File: config.mk
export PLATFORM = asap7
export DESIGN_NAME = serial_to_parallel_idle
export DESIGN_NICKNAME = d
export VERILOG_FILES = /design/src/rtl/pcie_phy_pkg.sv /design/src/rtl/s2p_shift8.sv /design/src/rtl/serial_to_parallel_idle.sv
export SDC_FILE = /design/constraint.sdc
export NUM_CORES = 1
export LEC_CHECK = 0
export BUFFER_PORTS_ARGS = -buffer_cell BUFx4_ASAP7_75t_R
export CAP_MARGIN = 25
export CORE_ASPECT_RATIO = 0.7
export CORE_MARGIN = 1
export CORE_UTILIZATION = 50
export CORNER = WC
export CTS_CLUSTER_SIZE = 12
export DETAILED_ROUTE_END_ITERATION = 10
export PLACE_DENSITY = 0.74
export SLEW_MARGIN = 20
export SYNTH_ARGS = -nofsm -noshare
export SYNTH_HDL_FRONTEND = slang
export SYNTH_SLANG_ARGS = --single-unit
File: constraint.sdc
# times in ps, capacitances in fF
create_clock -name clk -period 600 [get_ports clk]
set_input_delay 150 -clock clk [delete_from_list [all_inputs] [get_ports clk]]
set_output_delay 150 -clock clk [all_outputs]
set_load 10 [all_outputs]
File: src/rtl/pcie_phy_pkg.sv
// Shared PCIe PHY lane definitions: the COM/IDLE symbol and the lane alignment states.
// Used by both the IDLE transmitter and the serial-to-parallel receiver.
package pcie_phy_pkg;

    localparam logic [7:0] COM_SYM = 8'hBC;

    typedef enum logic [1:0] {
        HUNT   = 2'd0,
        LOCK   = 2'd1,
        ACTIVE = 2'd2
    } phy_state_t;

    function automatic logic is_com(input logic [7:0] sym);
        return sym == COM_SYM;
    endfunction

endpackage

File: src/rtl/s2p_shift8.sv
// MSB-first serial shift window with a 3-bit bit counter; cand is the byte completed by this edge.
// Combinational cand/boundary; no backpressure (one bit per clock, always accepted).
module s2p_shift8 (
    input  logic       clk,
    input  logic       reset,
    input  logic       data_in,
    input  logic       realign,
    output logic [7:0] cand,
    output logic       boundary
);

    // Only the 7 most recent bits are needed: the 8th comes straight from data_in.
    logic [6:0] hist;
    logic [2:0] bit_cnt;

    assign cand     = {hist, data_in};
    assign boundary = (bit_cnt == 3'd7);

    always_ff @(posedge clk or negedge reset) begin
        if (!reset) begin
            hist    <= '0;
            bit_cnt <= '0;
        end else begin
            hist    <= cand[6:0];
            bit_cnt <= realign ? 3'd0 : bit_cnt + 3'd1;
        end
    end

endmodule

File: src/rtl/serial_to_parallel_idle.sv
// PCIe lane receiver: hunts for COM (0xBC), locks after BC_COUNT aligned COMs, then delivers bytes.
// Outputs update on the edge sampling a byte's last bit; no backpressure. Optional idle_count: S2P_IDLE_CNT_EN.
module serial_to_parallel_idle
    import pcie_phy_pkg::*;
#(
    parameter int unsigned BC_COUNT = 4
) (
    input  logic       clk,
    input  logic       reset,
    input  logic       data_in,
    output logic [7:0] data_out,
    output logic       valid_out,
    output logic       idle_out,
    output logic       byte_strobe,
`ifdef S2P_IDLE_CNT_EN
    output logic [7:0] idle_count,
`endif
    output logic       active
);

    localparam logic [3:0] BC_TGT = 4'(BC_COUNT);

    phy_state_t state, state_nxt;
    logic [3:0] bc_cnt, bc_nxt;
    logic [7:0] cand;
    logic       boundary;
    logic       realign;
    logic [7:0] data_nxt;
    logic       valid_nxt, idle_nxt, strobe_nxt;
`ifdef S2P_IDLE_CNT_EN
    logic [7:0] idle_cnt_nxt;
`endif

    s2p_shift8 u_shift (
        .clk      (clk),
        .reset    (reset),
        .data_in  (data_in),
        .realign  (realign),
        .cand     (cand),
        .boundary (boundary)
    );

    always_ff @(posedge clk or negedge reset) begin
        if (!reset) begin
            state       <= HUNT;
            bc_cnt      <= '0;
            data_out    <= '0;
            valid_out   <= 1'b0;
            idle_out    <= 1'b0;
            byte_strobe <= 1'b0;
`ifdef S2P_IDLE_CNT_EN
            idle_count  <= '0;
`endif
        end else begin
            state       <= state_nxt;
            bc_cnt      <= bc_nxt;
            data_out    <= data_nxt;
            valid_out   <= valid_nxt;
            idle_out    <= idle_nxt;
            byte_strobe <= strobe_nxt;
`ifdef S2P_IDLE_CNT_EN
            idle_count  <= idle_cnt_nxt;
`endif
        end
    end

    // HUNT slides over every bit position; LOCK only trusts bytes on the fixed boundary.
    always_comb begin
        state_nxt = state;
        bc_nxt    = bc_cnt;
        realign   = 1'b0;
        case (state)
            HUNT: begin
                if (is_com(cand)) begin
                    realign   = 1'b1;
                    bc_nxt    = 4'd1;
                    state_nxt = (BC_TGT == 4'd1) ? ACTIVE : LOCK;
                end
            end
            LOCK: begin
                if (boundary) begin
                    if (is_com(cand)) begin
                        bc_nxt = bc_cnt + 4'd1;
                        if (bc_cnt + 4'd1 == BC_TGT) state_nxt = ACTIVE;
                    end else begin
                        bc_nxt    = 4'd0;
                        state_nxt = HUNT;
                    end
                end
            end
            ACTIVE:  state_nxt = ACTIVE;
            default: state_nxt = HUNT;
        endcase
    end

    // Gated on the current state, so the COM that completes lock is never reported.
    always_comb begin
        data_nxt   = data_out;
        valid_nxt  = valid_out;
        idle_nxt   = idle_out;
        strobe_nxt = 1'b0;
`ifdef S2P_IDLE_CNT_EN
        idle_cnt_nxt = idle_count;
`endif
        if (state == ACTIVE && boundary) begin
            data_nxt   = cand;
            strobe_nxt = 1'b1;
            idle_nxt   = is_com(cand);
            valid_nxt  = !is_com(cand);
`ifdef S2P_IDLE_CNT_EN
            if (is_com(cand) && idle_count != 8'hFF) idle_cnt_nxt = idle_count + 8'd1;
`endif
        end
    end

    assign active = (state == ACTIVE);

endmodule

==> out/metrics.cfg, run 1 <==
[floorplan]
start_util = 0.516
die_area_um2 = 63.7
num_io_pins = 15
die_h_um = 6.98
fp.coreArea_um2 = 34.4
die_w_um = 9.12
fp-row-count = 18

[routing]
routed_via_density = 5.60
m4_length_um = 22
wl_m2_um = 105
drtIter0Drc = 12
drc_errors = 0
drtPass1Iterations = 2
vias = 1081
dr_wl_m3_um = 118
wl_per_cell_um = 1.33
detail_route.wirelength_um = 257
antenna_left = 0

[logic_synthesis]
synth_top_area_share = 0.577
seq_area_frac_synth = 0.577
avgSynthCellArea_um2 = 0.156
synthCells = 114
syn_area_um2 = 17.7
ys_seq_elements = 27
synth.area.top_cells = DFFASRHQNx1 (58%), OA21x2 (6.3%), INVx1 (5.4%), AND2x2 (3.5%), NAND2x1 (3.5%)
synth_cell_types = 24
yosys.area.top_type = DFFASRHQNx1
yosys_warnings = 1

[power]
ir_worst_vdd_mv = 1.03
power.internal_mw = 0.0415
clockPowerShare = 0.273
leakagePower_nw = 229
combPwrFrac = 0.162
p_sw_frac = 0.316
net-switching-power_mw = 0.0193
total_power_mw = 0.0611
pwr_density_cell_mw_per_mm2 = 2840
p_seq_frac = 0.566

[worst_setup_path]
critPathKind = reg -> out
endpoint_kind = primary output
rr_worst_depth = 5
critPathSlowestCell = DFFASRHQNx1
rr_startpoint = u_shift.bit_cnt[0]
endpoint = active
worstSetupStartpointType = flop
r2r-end = data_out[0]
critPathMaxFanout = 8
rrSetupSlack_ps = 177
cp.required_ps = 450
path_cells = INVx1 -> AND2x2 -> BUFx4
slowest_delay_ps = 136
startpoint = state[1]
critPathArrivalTime_ps = 349

[timing]
max_slew_margin = 0.649
finalHoldViolations = 0
hold_slack_ps = 75.1
setup_ws_ps = 101
fin_worst_skew_ps = 8.61
drv_slew = 0
final-setup-viol-count = 0
post-route-period-util = 0.832
min_period_ps = 499
setup_tns_ps = 0
tightest_slew_ps = 112
fmax_ghz = 2.00
grt_setup_unrepaired = no

[grt]
grt_start_max_net_pins = 28
grt_pass1_wl_um = 452
gr-usage-all-layers = 0.0566
grt-ovfl-total = 0
grt_pass1_vias = 1072

[cts]
cts_setup_buffers = 0
htree_levels = 1
cts_root_buf = BUFx2
clkTransAtPathRegs_ps = 65
cts-resized-gates = 0
worstSkewPairLatency_ps = 74
ctsHoldBuffers = 0
cts.sinks = 27
cts_tree = done
clk_path_buf_depth = 2
numCtsBuffers = 3

[hold_path]
hp-class = reg -> reg

[run]
timing.max_cap.violations = 0

[layout]
area_delta_synth_final_pct = 21.2
finalNonFillerCells = 193
post-route-util = 0.625
final_area_um2 = 21.5
mostFrequentLayoutCells = DFFASRHQNx1 (27), TIEHIx1 (27), INVx1 (22), BUFx4 (14), OA21x2 (11)
num-nets-final = 161
antennaDiodeCount = 0
drive_gt1_frac = 0.299

[place]
dp.cells = 189
io_buffer_count = 14
dpl-instance-area_um2 = 21.2
gp_congestion = 0.472
place_hpwl_um = 195
preCtsSetupSlack_ps = 151

[run_status]
status = finished clean

## layer usage
layer / vias up / share of wire / track usage
M1: 426 / - / -
M2: 604 / 0.41 / 0.125
M3: 39 / 0.46 / 0.110
M4: 12 / 0.086 / 0.0229
M5: 0 / 0.039 / 0.0211
M6: 0 / 0 / 0
M7: - / 0 / 0
## area by class of cell
type,instances,area (um^2)
Fill cell,187,12.9
Sequential cell,27,10.2
Multi-Input combinational cell,60,6.15
Timing Repair Buffer,14,1.43
Tie cell,27,1.18
Inverter,25,1.15
Tap cell,36,1.05
Clock buffer,4,0.292
## critical path: cells and delay by family (launching register included)
family                 cells  cell delay, ps
flip-flops                 1             136
buffers and inverters      2             100
AND/OR/NAND/NOR            1              40
## cells by family after synthesis
kind of cell	after synthesis	share of synthesized area
other	1	0.00247
buffers and inverters	26	0.0732
AO/OA/AOI/OAI	21	0.131
flip-flops	27	0.577
AND/OR/NAND/NOR	38	0.207
XOR/XNOR	1	0.00905
## Yosys cell counts (all sizes together)
library cell	count
OR2	2
NOR3	3
OR4	2
OA22	1
DFFASRHQN	27
AO221	3
AND3	3
OR3	5
NAND2	7
AO21	4
AO32	1
NOR2	6
AND4	1
XNOR2	1
OAI21	1
BUF	1
AND5	2
AND2	7
OA21	11
TIEHI	1
INV	25
## flip-flops by register name (all words and copies together), names as in the netlist
signal / cells
state: 2
u_shift.hist: 7
data_out: 8
idle_out: 1
bc_cnt: 4
byte_strobe: 1
valid_out: 1
u_shift.bit_cnt: 3
## power by group through the flow
stage	Sequential, mW	Clock [mW]	Combinational, mW
3_3_place_gp	0.0353	0	0.00976
5_1_grt	0.0348	0.0183	0.0105
3_5_place_dp	0.0355	0	0.00984
4_1_cts	0.0346	0.0173	0.00988
6_report	0.0345	0.0167	0.00987
2_1_floorplan	0.0350	0	0.00825
## worst min-delay path by stage
stage	from	to	slack (ps)	depth (start not counted)
after global placement	idle_out	idle_out	83	1
final	u_shift.hist[5]	u_shift.hist[6]	75	1
after detailed placement	idle_out	idle_out	84	1
after global routing	data_in	u_shift.hist[0]	71	1
after floorplan	idle_out	idle_out	79	1
after CTS	data_in	u_shift.hist[0]	76	1
No activity file was read; power rests on OpenSTA's default activity.
==> inputs of run 2 (changes only) <==
Settings changed: PLACE_DENSITY 0.74 to 0.77.
Clock period 600 ps to 445 ps, I/O delays scaled along.
==> run 2 against run 1 <==
  * Hold slack got worse by 38 ps
  * Total power rose by 38%
  * Combinational power is 60% higher
  * Clock skew up 0.058 ps
  * Non-clock buffer count increased by 4
  * Critical path depth is the same
  * First-iteration DRC count grew 8.3%
  * Global-route usage is 0.37 points higher
  * Routed wire length grew 7.0%
  * Sequential share of layout area shrank 0.79 points
  * Setup slack worse by 74 ps
  * Cell count increased by 2.1%
==> out/metrics.cfg, run 2 (synthesis gave the netlist of run 1 again) <==
[worst_setup_path]
endpoint_kind = primary output  ; unchanged
cp.required_ps = 334  ; was 450 ps
critPathArrivalTime_ps = 307  ; was 349 ps
critPathMaxFanout = 4  ; was 8
critPathKind = reg -> out  ; unchanged
worstSetupStartpointType = flop  ; unchanged

[layout]
final_area_um2 = 21.9  ; was 21.5 um^2
multi_input_area_um2 = 6.15  ; unchanged
num-nets-final = 165  ; was 161
regMostFlops = data_out  ; unchanged
drive_gt1_frac = 0.317  ; was 0.299
largest_reg_flops = 8  ; unchanged
reg_top3 = data_out (8), u_shift.hist (7), bc_cnt (4)  ; unchanged
mostFrequentLayoutCells = DFFASRHQNx1 (27), TIEHIx1 (27), INVx1 (22), BUFx4 (14), OA21x2 (11)  ; unchanged
fillers = 194  ; was 187
register_area_um2 = 10.2  ; unchanged
antennaDiodeCount = 0  ; unchanged
area_delta_synth_final_pct = 23.3  ; was 21.2%

[power]
ir_worst_vdd_mv = 1.14  ; was 1.03 mV
pwr_density_cell_mw_per_mm2 = 3840  ; was 2840 mW/mm^2
leakagePower_nw = 239  ; was 229 nW

[timing]
tightest_slew_ps = 102  ; was 112 ps
finalHoldViolations = 0  ; unchanged
setup_ws_ps = 26.8  ; was 101 ps
post-route-period-util = 0.940
fin_worst_skew_ps = 8.66  ; was 8.61 ps
max_slew_margin = 0.681  ; was 0.649
final-setup-viol-count = 0  ; unchanged
drv_slew = 0  ; unchanged
min_period_ps = 418
fmax_ghz = 2.39
setup_tns_ps = 0  ; unchanged
grt_setup_unrepaired = no  ; unchanged

[cts]
cts_tree = done  ; unchanged
clk_path_buf_depth = 2  ; unchanged
cts.sinks = 27  ; unchanged
htree_levels = 1  ; unchanged
clkTransAtPathRegs_ps = 66  ; was 65 ps
cts_setup_buffers = 1  ; was 0
worstSkewPairLatency_ps = 75  ; was 74 ps
cts-resized-gates = 0  ; unchanged
numCtsBuffers = 3  ; unchanged
cts_root_buf = BUFx2  ; unchanged
ctsHoldBuffers = 0  ; unchanged

[routing]
routed_via_density = 5.70  ; was 5.60
detail_route.wirelength_um = 275  ; was 257 um
drc_errors = 0  ; unchanged
drtPass1Iterations = 2  ; unchanged
antenna_left = 0  ; unchanged
wl_per_cell_um = 1.40  ; was 1.33 um
drtIter0Drc = 13  ; was 12
vias = 1122  ; was 1081

[run_status]
status = finished clean  ; unchanged

[run]
timing.max_cap.violations = 0  ; unchanged

[grt]
grt_start_max_net_pins = 28  ; unchanged
grt_pass1_wl_um = 483  ; was 452 um
gr-usage-all-layers = 0.0603  ; was 0.0566
grt-ovfl-total = 0  ; unchanged
grt_pass1_vias = 1120  ; was 1072

[place]
io_buffer_count = 14  ; unchanged
place_hpwl_um = 210  ; was 195 um
preCtsSetupSlack_ps = 33.8  ; was 151 ps
gp_congestion = 0.492  ; was 0.472
dpl-instance-area_um2 = 21.5  ; was 21.2 um^2

[floorplan]
fp.coreArea_um2 = 34.4  ; unchanged
num_io_pins = 15  ; unchanged
die_area_um2 = 63.7  ; unchanged
fp-row-count = 18  ; unchanged
die_h_um = 6.98  ; unchanged
die_w_um = 9.12  ; unchanged
start_util = 0.516  ; unchanged

[hold_path]
hp-class = in -> async  ; was reg -> reg

==> run 2: final cells by class <==
type,count,area share
sequential,27,0.468
multi-input combinational,60,0.282
inverter,25,0.0527
timing repair buffer,18,0.0821
tie,27,0.0540
clock buffer,4,0.0133
tap,36,0.0480
==> run 2: worst paths after layout <==
check	start	end	slack, ps	depth (start not counted)
max	state[1]	active	27	3
min	reset	bc_cnt[2]	37	1
max in group asynchronous	reset	u_shift.hist[2]	367	1
max reg2reg	u_shift.bit_cnt[2]	valid_out	48	5
min in group clk	data_in	u_shift.hist[0]	37	1
min reg2reg	u_shift.hist[5]	u_shift.hist[6]	78	1
==> run 2: where the power goes <==
group          internal, mW  switching [mW]
sequential           0.0421         0.00333
clock               0.00716          0.0156
combinational       0.00772         0.00790
total                0.0570          0.0268
==> run 2: layer usage <==
layer	track usage	routed length, um
M2	0.128	106
M3	0.126	141
M4	0.0256	20
M5	0.0150	8
M6	0	0
M7	0	0
==> run 2: critical path, stage by stage (launching register included) <==
cell         delay, ps
DFFASRHQNx1        108
INVx1               36
AND2x2              38
BUFx4               52
==> run 2: metrics by stage <==
step	total power [mW]	cells	hold slack, ps	util
5_1_grt	0.0868	197	33.1	0.636
2_1_floorplan	0.0583	140	79.4	-
6_report	0.0840	197	36.7	0.636
4_1_cts	0.0843	197	36.6	0.636
3_5_place_dp	0.0623	192	84.3	0.625
3_3_place_gp	0.0620	192	82.8	0.625
